**config.mk**
```make
export PLATFORM = asap7
export DESIGN_NAME = pulse_stretcher_flat
export DESIGN_NICKNAME = d
export VERILOG_FILES = /design/src/rtl/pulse_stretcher_if.sv /design/src/rtl/pulse_stretcher.sv /design/src/flat_wrapper.sv
export SDC_FILE = /design/constraint.sdc
export NUM_CORES = 1
export LEC_CHECK = 0
export ABC_AREA = 1
export BUFFER_PORTS_ARGS = -buffer_cell BUFx4_ASAP7_75t_R
export CELL_PAD_IN_SITES_DETAIL_PLACEMENT = 0
export CELL_PAD_IN_SITES_GLOBAL_PLACEMENT = 1
export CORE_MARGIN = 1.2
export CORE_UTILIZATION = 44
export CORNER = BC
export CTS_BUF_LIST = BUFx8_ASAP7_75t_R
export DETAILED_ROUTE_END_ITERATION = 16
export GPL_TIMING_DRIVEN = 0
export PLACE_DENSITY_LB_ADDON = 0.1
export SYNTH_ARGS = -nofsm -noshare
export SYNTH_HDL_FRONTEND = slang
export SYNTH_SLANG_ARGS = --single-unit
```
**constraint.sdc**
```tcl
# times in ps, capacitances in fF
create_clock -name clk -period 180 [get_ports clk]
set_clock_uncertainty 15 [all_clocks]
set_input_delay 36 -clock clk [delete_from_list [all_inputs] [get_ports clk]]
set_output_delay 36 -clock clk [all_outputs]
set_load 2 [all_outputs]
```
**src/rtl/pulse_stretcher_if.sv**
```systemverilog
// Strobe-in / stretched-level-out bundle for pulse_stretcher.
interface pulse_stretcher_if #(
    parameter int unsigned PEND_W = 2
);
    logic              trig;
    logic              clr_ovf;
    logic              sigOut;
    logic              busy;
    logic [PEND_W-1:0] pending;
    logic              overflow;

    modport master (
        output trig, clr_ovf,
        input  sigOut, busy, pending, overflow
    );

    modport slave (
        input  trig, clr_ovf,
        output sigOut, busy, pending, overflow
    );
endinterface

```
**src/rtl/pulse_stretcher.sv**
```systemverilog
// Converts single-cycle strobes into fixed-length high pulses separated by a
// minimum gap; extra strobes either retrigger the pulse or queue as pending.
module pulse_stretcher #(
    parameter int unsigned WIDTH_CYC = 8,
    parameter int unsigned GAP_CYC   = 2,
    parameter int unsigned RETRIG    = 0,
    parameter int unsigned PEND_W    = 2,
    parameter int unsigned CNT_W     = 8
) (
    input logic              clk,
    input logic              rst_n,
    pulse_stretcher_if.slave bus
);
    typedef enum logic [1:0] {IDLE, HIGH, GAP} state_t;

    localparam bit               RETRIG_EN = (RETRIG != 0);
    localparam logic [CNT_W-1:0] W_LOAD    = CNT_W'(WIDTH_CYC - 1);
    localparam logic [CNT_W-1:0] G_LOAD    = CNT_W'(GAP_CYC - 1);

    state_t            state, state_n;
    logic [CNT_W-1:0]  timer, timer_n;
    logic [PEND_W-1:0] pend, pend_n;
    logic              ovf, ovf_n;
    logic              sig_q, busy_q;
    logic              q_inc, q_dec, ovf_set;

    always_ff @(posedge clk or negedge rst_n) begin
        if (!rst_n) begin
            state  <= IDLE;
            timer  <= '0;
            pend   <= '0;
            ovf    <= 1'b0;
            sig_q  <= 1'b0;
            busy_q <= 1'b0;
        end else begin
            state  <= state_n;
            timer  <= timer_n;
            pend   <= pend_n;
            ovf    <= ovf_n;
            sig_q  <= (state_n == HIGH);
            busy_q <= (state_n != IDLE);
        end
    end

    always_comb begin
        state_n = state;
        timer_n = timer;
        q_inc   = 1'b0;
        q_dec   = 1'b0;
        unique case (state)
            IDLE: begin
                if (bus.trig) begin
                    state_n = HIGH;
                    timer_n = W_LOAD;
                end
            end
            HIGH: begin
                q_inc = !RETRIG_EN && bus.trig;
                if (RETRIG_EN && bus.trig) begin
                    timer_n = W_LOAD;
                end else if (timer == '0) begin
                    state_n = GAP;
                    timer_n = G_LOAD;
                end else begin
                    timer_n = timer - CNT_W'(1);
                end
            end
            GAP: begin
                q_inc = !RETRIG_EN && bus.trig;
                if (RETRIG_EN && bus.trig) begin
                    state_n = HIGH;
                    timer_n = W_LOAD;
                end else if (timer == '0) begin
                    if (pend != '0) begin
                        state_n = HIGH;
                        timer_n = W_LOAD;
                        q_dec   = 1'b1;
                    end else begin
                        state_n = IDLE;
                        timer_n = '0;
                    end
                end else begin
                    timer_n = timer - CNT_W'(1);
                end
            end
            default: begin
                state_n = IDLE;
                timer_n = '0;
            end
        endcase

        // A trigger arriving on the dequeue edge replaces the serviced entry,
        // so it cannot overflow even when the queue is full.
        pend_n  = pend;
        ovf_set = 1'b0;
        if (q_inc && !q_dec) begin
            if (pend == '1) begin
                ovf_set = 1'b1;
            end else begin
                pend_n = pend + PEND_W'(1);
            end
        end else if (q_dec && !q_inc) begin
            pend_n = pend - PEND_W'(1);
        end

        ovf_n = ovf_set ? 1'b1 : (bus.clr_ovf ? 1'b0 : ovf);
    end

    assign bus.sigOut   = sig_q;
    assign bus.busy     = busy_q;
    assign bus.pending  = pend;
    assign bus.overflow = ovf;
endmodule

```
**src/flat_wrapper.sv**
```systemverilog
// flat-port wrapper written by rule: the top's interface ports become plain ports
module pulse_stretcher_flat 
#(
    parameter int unsigned WIDTH_CYC = 8,
    parameter int unsigned GAP_CYC   = 2,
    parameter int unsigned RETRIG    = 0,
    parameter int unsigned PEND_W    = 2,
    parameter int unsigned CNT_W     = 8
)
  (clk, rst_n, bus_trig, bus_clr_ovf, bus_sigOut, bus_busy, bus_pending, bus_overflow);
  pulse_stretcher_if #(.PEND_W(PEND_W)) bus_i ();
  input logic clk;
  input logic rst_n;
  input wire logic [$bits(bus_i.trig)-1:0] bus_trig;
  input wire logic [$bits(bus_i.clr_ovf)-1:0] bus_clr_ovf;
  output wire logic [$bits(bus_i.sigOut)-1:0] bus_sigOut;
  output wire logic [$bits(bus_i.busy)-1:0] bus_busy;
  output wire logic [$bits(bus_i.pending)-1:0] bus_pending;
  output wire logic [$bits(bus_i.overflow)-1:0] bus_overflow;
  assign bus_i.trig = bus_trig;
  assign bus_i.clr_ovf = bus_clr_ovf;
  assign bus_sigOut = bus_i.sigOut;
  assign bus_busy = bus_i.busy;
  assign bus_pending = bus_i.pending;
  assign bus_overflow = bus_i.overflow;
  pulse_stretcher #(.WIDTH_CYC(WIDTH_CYC), .GAP_CYC(GAP_CYC), .RETRIG(RETRIG), .PEND_W(PEND_W), .CNT_W(CNT_W)) u_core (.clk(clk), .rst_n(rst_n), .bus(bus_i));
endmodule
```
Word-level counts from Yosys, hierarchy flattened
Cells that the tools add are included.
{"block": "word_totals", "reg_bits": 15, "inputBits": 4, "out_inout_bits": 5, "wordCells": 48}
{"block": "classes", "add_sub_neg": 3, "eq_ne": 6, "muxes": 21, "reduce_logical": 12}
{"cell": "$mux W8", "count": 3}
{"cell": "$pmux W8 S3", "count": 1}
{"cell": "$mux W2", "count": 6}
{"cell": "$mux W1", "count": 9}
{"cell": "$logic_not A8 Y1", "count": 1}
{"cell": "$reduce_bool A2 Y1", "count": 4}
{"cell": "$sub A8 B1 Y8 const B", "count": 1}
{"cell": "$pmux W2 S3", "count": 1}
{"cell": "$eq A2 B1 Y1 const B", "count": 2}
{"cell": "$eq A2 B2 Y1 const B", "count": 2}
{"cell": "$ne A2 B2 Y1 const B", "count": 2}
{"cell": "$mux W3", "count": 1}
{"cell": "$add A2 B1 Y2 const B", "count": 1}
{"cell": "$logic_and A1 B1 Y1", "count": 2}
{"cell": "$logic_not A1 Y1", "count": 2}
{"cell": "$logic_not A2 Y1", "count": 1}
{"cell": "$reduce_and A2 Y1", "count": 1}
{"cell": "$reduce_or A2 Y1", "count": 1}
{"cell": "$sub A2 B1 Y2 const B", "count": 1}

Depth between registers and ports, before layout
Gate-level depths: netlist of run 1.
{"block": "depth", "depth_word": 8, "depth_mapped": 9}

Worst setup path before layout of run 1
Ideal clock, no wire load.
{"block": "synth_path", "path_type": "reg-to-reg", "start": "register u_core.state[1]", "end": "register u_core.pend[1] (netlist: u_core.bus.pending[1])", "setup_ps": 14.9, "arrival_time_ps": 169.0, "path_slack_ps": -18.9, "path_stages_with_launch": 9, "path_buffers": 0, "period_less_slack_ps": 198.9, "cell_sequence": "DFFASRHQNx1 -> INVx4 -> NAND2x2 -> NAND2x2 -> AND2x2 -> OAI21x1 -> OAI21x1 -> NAND2x1 -> NAND2x2"}
{"block": "synth_between", "elab_chain_cells": 7, "elab_cells_between_ends": 13}
{"item": "start: declaration", "line_no": "pulse_stretcher.sv:20", "source": "state_t state, state_n;"}
{"item": "start signal: assignment", "line_no": "pulse_stretcher.sv:36", "source": "state <= state_n;"}
{"item": "$eq A2 B1 Y1 / $eq A2 B2 Y1 (equally long branches)", "line_no": "pulse_stretcher.sv:50", "source": "unique case (state)"}
{"item": "$reduce_or A2 Y1 (no source line)"}
{"item": "$mux W1", "line_no": "pulse_stretcher.sv:50"}
{"item": "$logic_not A1 Y1", "line_no": "pulse_stretcher.sv:102", "source": "end else if (q_dec && !q_inc) begin"}
{"item": "$logic_and A1 B1 Y1", "line_no": "pulse_stretcher.sv:102"}
{"item": "$reduce_bool A2 Y1 (no source line)"}
{"item": "$reduce_and A2 Y1 (no source line)"}
{"item": "end signal: assignment", "line_no": "pulse_stretcher.sv:38", "source": "pend <= pend_n;"}
{"item": "end: declaration", "line_no": "pulse_stretcher.sv:22", "source": "logic [PEND_W-1:0] pend, pend_n;"}
Parallel ways exist; a longest one is shown, timed or not.
A chain may end at the register's enable or synchronous reset.

Final worst setup path of run 1
{"block": "layout_path", "start": "register u_core.timer[1]", "end": "register u_core.pend[1] (netlist: u_core.bus.pending[1])"}
{"block": "layout_between", "elab_chain_cells": 7, "elab_cells_between_ends": 10}
{"item": "start: declaration", "line_no": "pulse_stretcher.sv:21", "source": "logic [CNT_W-1:0] timer, timer_n;"}
{"item": "start signal: assignment", "line_no": "pulse_stretcher.sv:37", "source": "timer <= timer_n;"}
{"item": "$logic_not A8 Y1 (*)", "line_no": "pulse_stretcher.sv:73", "source": "end else if (timer == '0) begin"}
{"item": "$mux W1 (*)", "line_no": "pulse_stretcher.sv:73"}
{"item": "$mux W1 (*)", "line_no": "pulse_stretcher.sv:50"}
{"item": "$logic_not A1 Y1", "line_no": "pulse_stretcher.sv:96", "source": "if (q_inc && !q_dec) begin"}
{"item": "$logic_and A1 B1 Y1", "line_no": "pulse_stretcher.sv:96"}
{"item": "$ne A2 B2 Y1 (no source line) / $reduce_bool A2 Y1 (equally long branches)"}
{"item": "$reduce_and A2 Y1 (no source line)"}
Mark *: on every way between the ends. The rest lies on a longest branch, timed or not.

==> flow_summary.yaml, run 1 <==
power:
  pwr-share-seq: 0.229
  p_switching_uw: 464
  p_leak_uw: 0.0101
  power_frac_comb: 0.637
  ir_drop_mv: 24.9
  p_per_area_mw_per_mm2: 57300
  swShare: 0.440
  power_uw: 1050
  cellInternalPower_uw: 590
  clock_power_share: 0.135
place:
  io_buffer_count: 8
  routabilityCongestion: 0.463
  dp_hpwl_um: 163
  place_inst: 159
clock_tree:
  cts.sinks: 14
  cts_max_level: 1
  clock_latency_ps: 33
  cts_buffers: 3
  cts_tree: "done"
  cts_root_buf: "BUFx8"
  clkTransAtPathRegs_ps: 10
  max-clock-path-buffers: 2
floorplan:
  initial_core_util: 0.459
  pin_count: 9
  die_w_um: 7.97
  die_h_um: 7.97
  die_area_um2: 63.5
  rows: 20
  coreArea_um2: 29.7
drt:
  routed_wl_um: 216
  drc: 0
  viasPerCell: 5.19
  ant_nets: 0
  vias: 919
  wl_m4_um: 14
  dr_wl_m3_um: 108
  drt-m2-wl_um: 86
  first_pass_iters: 2
  drt_iter0_markers: 15
  avgRoutedWirePerCell_um: 1.22
worst_setup_path:
  crit_start: "u_core.timer[1]"
  arrival_ps: 202
  worstReg2RegStart: "u_core.timer[1]"
  start_kind: "flop"
  required_ps: 185
  critical_path_class: "flop to flop"
  worst_setup_path_end_kind: "flop"
  crit_fanout: 5
grt:
  first_global_vias: 917
  overflow: 0
  grt_max_degree: 15
  grtUsageTotal: 0.0495
  grt_pass1_wl_um: 388
timing:
  relSlewSlack: 0.895
  finalHoldViolCount: 0
  period_needed_ps: 197
  tightest_slew_ps: 33.7
  fin_ws_ps: -17.3
  fmax_mhz: 5070
  slew_violations: 0
  timing.final.crit_share: 1.10
  rsz0062_at_grt: "yes"
  setup_viol: 12
logic_synthesis:
  synthCells: 98
  async_reset_ff_frac: 1.00
  synth_cell_types: 24
  syn_area_um2: 13.6
  ys_ff_latch: 14
  synth_seq_area_share: 0.389
  ys.flop_type: "DFFASRHQNx1"
  synth_warnings: 1
  syn_area_per_cell_um2: 0.139
min_path:
  hp-class: "input port to async pin"
run:
  drv_cap: 0
final_layout:
  syn_to_final_growth_pct: 34.8
  stdcell_count: 177
  num-nets-final: 142
  final_layout_size_suffix_gt1_frac: 0.401
  antennaDiodeCount: 0
run_status:
  status: "complete, but fails checks"
  violations: "negative setup slack"
==> path summary, 6_finish.rpt <==
| check | end | slack, ps | cells past startpoint |
|---|---|---|---|
| setup / recovery | u_core.bus.pending[1] | -17 | 7 |
| hold / removal | u_core.state[1] | 2 | 2 |
| setup reg to reg | u_core.bus.pending[1] | -17 | 7 |
| hold reg to reg | u_core.bus.overflow | 26 | 1 |
| max in group asynchronous | u_core.timer[6] | 137 | 2 |
| min in group clk | u_core.bus.overflow | 8 | 3 |
==> cells by family after synthesis <==
logic type      synth area share
other cells              0.00321
buf+inv                   0.0662
simple gates               0.319
compound gates             0.197
xor+xnor                  0.0256
flops                      0.389
==> worst max-delay path, stage by stage (launching register included) <==
cell	delay [ps]
DFFASRHQNx1	51
NAND2x2	21
NOR2x2	17
NAND3x2	22
OAI21x1	16
OAI21x1	18
NAND2x1	12
NAND2x2	8
==> timing repair <==
action	4_1_cts	5_1_grt
setup buffers	8	4
endpoints found under the hold margin	15	0
resized for setup	1	2
pin swaps	8	5
hold buffers	2	0
setup endpoints to repair	13	13
gates cloned	0	0
==> layer usage <==
layer	GRT usage	vias up	share of wire
M1	-	370	-
M2	0.106	508	0.40
M3	0.100	35	0.50
M4	0.0163	6	0.065
M5	0.0202	0	0.032
M6	0	0	0
M7	0	-	0
==> metrics by stage <==
stage,area [um2],setup slack [ps],utilization,hold slack [ps],setup TNS (ps)
3_5_place_dp,16.3,-26.2,0.547,24.6,-222
4_1_cts,17.9,-19.3,0.603,1.48,-131
3_3_place_gp,16.3,-25.7,0.547,24.2,-213
2_1_floorplan,14.3,-15.4,-,4.10,-86.4
6_report,18.4,-17.3,0.619,1.53,-113
5_1_grt,18.4,-23.2,0.619,2.60,-195
==> registers in the layout, indices dropped and copies added (netlist names) <==
| signal | flops |
|---|---|
| u_core.bus.pending | 2 |
| u_core.bus.overflow | 1 |
| u_core.timer | 8 |
| u_core.bus.sigOut | 1 |
| u_core.bus.busy | 1 |
| u_core.state | 1 |
==> layout make-up <==
| cell class | count | area, um2 |
|---|---|---|
| Multi-Input combinational cell | 65 | 7.58 |
| Fill cell | 166 | 11.3 |
| Tap cell | 40 | 1.17 |
| Sequential cell | 14 | 5.31 |
| Clock buffer | 4 | 0.700 |
| Timing Repair Buffer | 22 | 2.13 |
| Tie cell | 14 | 0.612 |
| Inverter | 18 | 0.904 |
==> cell usage after synthesis (3+ instances only) <==
cell,instances,area [um2]
AND2x2,3,0.262
AO21x1,6,0.525
AOI21x1,6,0.700
DFFASRHQNx1,14,5.31
INVx1,13,0.569
INVx2,3,0.175
NAND2x1,10,0.875
NAND2x2,8,1.17
NOR2x1,6,0.525
NOR2x2,3,0.437
OAI21x1,6,0.700
OR2x2,3,0.262
==> cells in the final DEF (no fill, tap or decap), types with 2 or more instances in the layout <==
cell type	instances
INVx2	3
BUFx8	4
BUFx2	2
OR2x2	3
AOI22x1	2
NOR2x1	6
BUFx4	8
INVx1	13
AOI21x1	6
TIEHIx1	14
BUFx6f	2
OA21x2	2
NAND2x1	8
NOR2x2	3
NAND2x2	10
DFFASRHQNx1	14
OAI21x1	6
AND2x2	2
BUFx3	10
AO21x1	6
OR4x1	2
XOR2x1	2
==> power by group through the flow <==
stage	sequential, uW	combinational [uW]	clock [uW]
floorplan	258	501	0
detailed placement	266	570	0
global route	245	707	147
global placement	264	568	0
CTS	244	642	144
finish	241	671	142
No activity file was read; power rests on OpenSTA's default activity.
==> run 2, diff against run 1 <==
--- a/config.mk
+++ b/config.mk
@@ -9,6 +9,7 @@
 export BUFFER_PORTS_ARGS = -buffer_cell BUFx4_ASAP7_75t_R
 export CELL_PAD_IN_SITES_DETAIL_PLACEMENT = 0
 export CELL_PAD_IN_SITES_GLOBAL_PLACEMENT = 1
+export CORE_ASPECT_RATIO = 1.1
 export CORE_MARGIN = 1.2
 export CORE_UTILIZATION = 44
 export CORNER = BC
==> run 2 against run 1 <==
The run still ends with negative setup slack unresolved. Hold slack worse by 0.22 ps. Power is 2.0% higher. Largest cell class unchanged. Design area increased by 2.0%. Global-route usage is 0.34 points lower. Routed wire length unchanged.
==> flow_summary.yaml, run 2 (synthesized netlist as in run 1, its figures left out) <==
drt:
  routed_wl_um: 216
  dr_wl_m3_um: 119
  drt_iter0_markers: 9
  drc: 0
  first_pass_iters: 2
  vias: 927
  highest_layer: "M5"
  drt-m2-wl_um: 78
  ant_nets: 0
  avgRoutedWirePerCell_um: 1.18
  viasPerCell: 5.07
  wl_m4_um: 10
final_layout:
  layout_commonest_cell: "BUFx3"
  final_layout_size_suffix_gt1_frac: 0.418
  fin_util: 0.632
  final_cell_mix: "15 x BUFx3, 14 x DFFASRHQNx1, 14 x TIEHIx1"
  largest_register_ffs: 8
  nFillCells: 179
  num-nets-final: 146
  antennaDiodeCount: 0
  regMostFlops: "u_core.timer"
  final_area_um2: 18.8
  syn_to_final_growth_pct: 37.5
timing:
  slew_violations: 0
  relSlewSlack: 0.901
  hold-worst-slack_ps: 1.31
  fin_ws_ps: -11.6
  setup_viol: 7
  fmax_mhz: 5220
  finalHoldViolCount: 0
  rsz0062_at_grt: "yes"
  timing.final.crit_share: 1.06
  tightest_slew_ps: 31.5
  period_needed_ps: 192
  fin_tns_setup_ps: -30.0
power:
  p_per_area_mw_per_mm2: 57300
  ir_drop_mv: 21.7
  p_leak_uw: 0.0104
clock_tree:
  cts.sinks: 14
  cts_tree: "done"
  clkTransAtPathRegs_ps: 10
  cts_root_buf: "BUFx8"
  cts_max_level: 1
  cts_buffers: 3
  clock_latency_ps: 33
  max-clock-path-buffers: 2
grt:
  grt_max_degree: 15
  grt_pass1_wl_um: 376
  overflow: 0
  first_global_vias: 912
  grtUsageTotal: 0.0461
worst_setup_path:
  r2r_cells: 7
  worstReg2RegStart: "u_core.timer[0]"
  cp_slowest_cell: "DFFASRHQNx1"
  r2r_end: "u_core.bus.pending[1]"
  crit_fanout: 4
  critical_path_class: "flop to flop"
  required_ps: 185
  start_kind: "flop"
  r2r_setup_slack_ps: -12
  worst_setup_path_end_kind: "flop"
  max_stage_delay_ps: 48
  arrival_ps: 196
  crit_chain: "NAND2x2, NOR2x2, NAND3x2, OAI21x1, OAI21x1, NAND2x1, NAND2x2"
floorplan:
  rows: 21
  pin_count: 9
  die_area_um2: 63.5
  die_h_um: 8.24
  die_w_um: 7.71
  initial_core_util: 0.460
  coreArea_um2: 29.7
place:
  routabilityCongestion: 0.461
  dp_hpwl_um: 161
  io_buffer_count: 8
  placedInstanceArea_um2: 16.3
min_path:
  hp-class: "input port to async pin"
run_status:
  status: "complete, but fails checks"
  violations: "negative setup slack"
run:
  drv_cap: 0
[run 2: cell types whose count changed in the layout (fill, tap and decap cells not counted), sizes merged]
cell  change
BUF       +4
[run 2: layout make-up]
| type | count | area, um2 | share of cell area |
|---|---|---|---|
| multi-input combinational | 65 | 7.58 | 0.404 |
| tap | 42 | 1.22 | 0.0653 |
| sequential | 14 | 5.31 | 0.283 |
| clock buffer | 4 | 0.700 | 0.0373 |
| tie | 14 | 0.612 | 0.0326 |
| timing repair buffer | 26 | 2.42 | 0.129 |
| inverter | 18 | 0.919 | 0.0490 |
[run 2: stage by stage]
stage,instances,total power (uW),setup WS [ps]
after floorplan,111,759,-15.4
after global placement,161,832,-25.4
after detailed placement,161,835,-26.2
after CTS,177,1050,-13.5
after global routing,183,1120,-17.0
final,183,1080,-11.6
[run 2: how the worst max path moves through the flow]
stage,cells after the start,slack [ps],endpoint,from
6_report,7,-12,u_core.bus.pending[1],u_core.timer[0]
5_1_grt,7,-17,u_core.bus.pending[1],u_core.timer[3]
3_3_place_gp,7,-25,u_core.bus.pending[1],u_core.timer[0]
3_5_place_dp,7,-26,u_core.bus.pending[1],u_core.timer[0]
4_1_cts,7,-14,u_core.bus.pending[1],u_core.timer[4]
2_1_floorplan,7,-15,u_core.bus.pending[1],u_core.bus.sigOut
[run 2: critical path: cells and delay by family (launching register included)]
family	cells	cell delay (ps)
AO/OA/AOI/OAI	2	36
flip-flops	1	48
AND/OR/NAND/NOR	5	77
[run 2: power breakdown]
| part | internal, uW | leakage [uW] | switching (uW) |
|---|---|---|---|
| clock | 100 | 0.000609 | 41.2 |
| sequential | 193 | 0.00156 | 44.5 |
| combinational | 313 | 0.00827 | 384 |
[run 2: repair_timing]
item                                   in CTS  in global routing
gates resized for setup                     3                  1
hold buffers                                2                  0
setup buffers                              10                  8
setup endpoints to repair                  15                 12
pin swaps                                  13                 11
endpoints found under the hold margin      15                  0
[run 2: metal layers]
layer	GRT usage	vias to the layer above
M7	0	-
M1	-	379
M4	0.0151	11
M5	0.0206	0
M2	0.0892	512
M6	0	0
M3	0.0987	25
==> run 3, diff against run 2 <==
--- a/config.mk
+++ b/config.mk
@@ -16,6 +16,7 @@
 export CTS_BUF_LIST = BUFx8_ASAP7_75t_R
 export DETAILED_ROUTE_END_ITERATION = 16
 export GPL_TIMING_DRIVEN = 0
+export HOLD_SLACK_MARGIN = 15.0
 export PLACE_DENSITY_LB_ADDON = 0.1
 export SYNTH_ARGS = -nofsm -noshare
 export SYNTH_HDL_FRONTEND = slang
==> run 3 against run 2 <==
The run still ends with negative setup slack unresolved. Register-to-register slack about the same. Hold slack better by 19 ps. Global-route usage about the same. Clock power about the same. Via count up 1.3%. Critical path depth unchanged. Cell count up 1.1%. Die area unchanged. Sequential power about the same. Routed wire length up 0.46%. Utilization up 0.49 points. Power up 0.11%. Largest power group unchanged. Highest routed layer unchanged.
==> flow_summary.yaml, run 3 (synthesized netlist as in run 1, its figures left out) <==
run_status:
  status: "complete, but fails checks"
  violations: "negative setup slack"
clock_tree:
  cts_tree: "done"
  cts_max_level: 1
  clock_latency_ps: 33
  max-clock-path-buffers: 2
  clkTransAtPathRegs_ps: 10
  cts_root_buf: "BUFx8"
  cts.sinks: 14
  cts_buffers: 3
place:
  routabilityCongestion: 0.461
  io_buffer_count: 8
  dp_hpwl_um: 161
  dp_slack_ps: -26.2
  place_inst: 161
drt:
  ant_nets: 0
  drt_iter0_markers: 7
  first_pass_iters: 2
  avgRoutedWirePerCell_um: 1.17
  dr_wl_m3_um: 121
  viasPerCell: 5.08
  vias: 939
  wl_m4_um: 10
  drc: 0
  drt-m2-wl_um: 76
  routed_wl_um: 217
worst_setup_path:
  max_stage_delay_ps: 48
  crit_buf_inv: 0
  r2r_end: "u_core.bus.pending[1]"
  crit_fanout: 4
  cp_top_family: "simple AND/OR/NAND/NOR gates"
  r2r_setup_slack_ps: -12
  worstReg2RegStart: "u_core.timer[0]"
  cp_slowest_cell: "DFFASRHQNx1"
  r2r_cells: 7
  start_kind: "flop"
  crit_chain: "NAND2x2, NOR2x2, NAND3x2, OAI21x1, OAI21x1, NAND2x1, NAND2x2"
  critical_path_class: "flop to flop"
  worst_setup_path_end_kind: "flop"
  arrival_ps: 196
  required_ps: 185
  crit_start: "u_core.timer[0]"
final_layout:
  antennaDiodeCount: 0
  final_layout_size_suffix_gt1_frac: 0.427
  layout_commonest_cell: "BUFx3"
  stdcell_count: 185
  multi_input_area_um2: 7.58
  regMostFlops: "u_core.timer"
  nFillCells: 181
  final_cell_mix: "15 x BUFx3, 14 x DFFASRHQNx1, 14 x TIEHIx1"
  largest_register_ffs: 8
  num-nets-final: 148
  syn_to_final_growth_pct: 38.6
  regArea_um2: 5.31
power:
  clock_power_share: 0.131
  p_switching_uw: 470
  ir_drop_mv: 21.8
  cellInternalPower_uw: 607
  p_per_area_mw_per_mm2: 56900
  swShare: 0.436
  pwr-share-seq: 0.220
  p_leak_uw: 0.0105
  power_frac_comb: 0.648
floorplan:
  die_h_um: 8.24
  rows: 21
  initial_core_util: 0.460
  coreArea_um2: 29.7
  die_area_um2: 63.5
  pin_count: 9
  die_w_um: 7.71
grt:
  grtUsageTotal: 0.0463
  first_global_vias: 917
  grt_pass1_wl_um: 378
  grt_max_degree: 15
  overflow: 0
timing:
  fmax_mhz: 5220
  tightest_slew_ps: 47.6
  rsz0062_at_grt: "yes"
  fin_tns_setup_ps: -30.6
  finalHoldViolCount: 0
  period_needed_ps: 192
  relSlewSlack: 0.851
  timing.final.crit_share: 1.07
  setup_viol: 7
  slew_violations: 0
  fin_ws_ps: -11.7
min_path:
  hp-class: "input port to async pin"
run:
  drv_cap: 0
-- run 3: routing by layer --
metal | GRT usage | vias to the layer above | share of wire
M7 | 0 | - | 0
M6 | 0 | 0 | 0
M5 | 0.0206 | 0 | 0.037
M4 | 0.0151 | 11 | 0.046
M3 | 0.101 | 27 | 0.56
M2 | 0.0880 | 518 | 0.35
M1 | - | 383 | -
-- run 3: worst max-delay path by stage --
stage                     slack (ps)                    end  cells after the start
after floorplan                  -15  u_core.bus.pending[1]                      7
after global placement           -25  u_core.bus.pending[1]                      7
after detailed placement         -26  u_core.bus.pending[1]                      7
after CTS                        -14  u_core.bus.pending[1]                      7
after global routing             -17  u_core.bus.pending[1]                      7
final                            -12  u_core.bus.pending[1]                      7
-- run 3: area by class of cell --
type / instances / share of cell area
multi-input cells: 65 / 0.401
inverters: 18 / 0.0486
tie cells: 14 / 0.0324
flip-flops and latches: 14 / 0.281
well taps: 42 / 0.0648
clock buffers: 4 / 0.0370
repair buffers: 28 / 0.136
-- run 3: worst reg2reg max path: cells and delay by family, from the launching register on --
family / cells / stage delay, ps
AO/OA/AOI/OAI: 2 / 37
flip-flops: 1 / 48
AND/OR/NAND/NOR: 5 / 78
-- run 3: stage by stage --
step                      hold WS, ps  cell area, um2  power (uW)   util
after floorplan                  4.10            14.3         759      -
after global placement           24.3            16.3         832  0.549
after detailed placement         24.6            16.3         835  0.549
after CTS                        20.1            18.4        1050  0.619
after global routing             20.6            18.9        1120  0.637
final                            19.9            18.9        1080  0.637
-- run 3: what timing repair did --
item | CTS | global route
endpoints found under the hold margin | 15 | 0
setup buffers | 10 | 8
resized for setup | 3 | 1
pin swaps | 13 | 11
endpoints found under the setup margin | 15 | 12
hold buffers | 4 | 0
-- run 3: power by group through the flow --
stage	Combinational, uW	Sequential, uW	Clock [uW]
CTS	665	241	144
floorplan	501	258	0
detailed placement	570	265	0
global placement	569	263	0
finish	698	237	141
global route	733	241	147
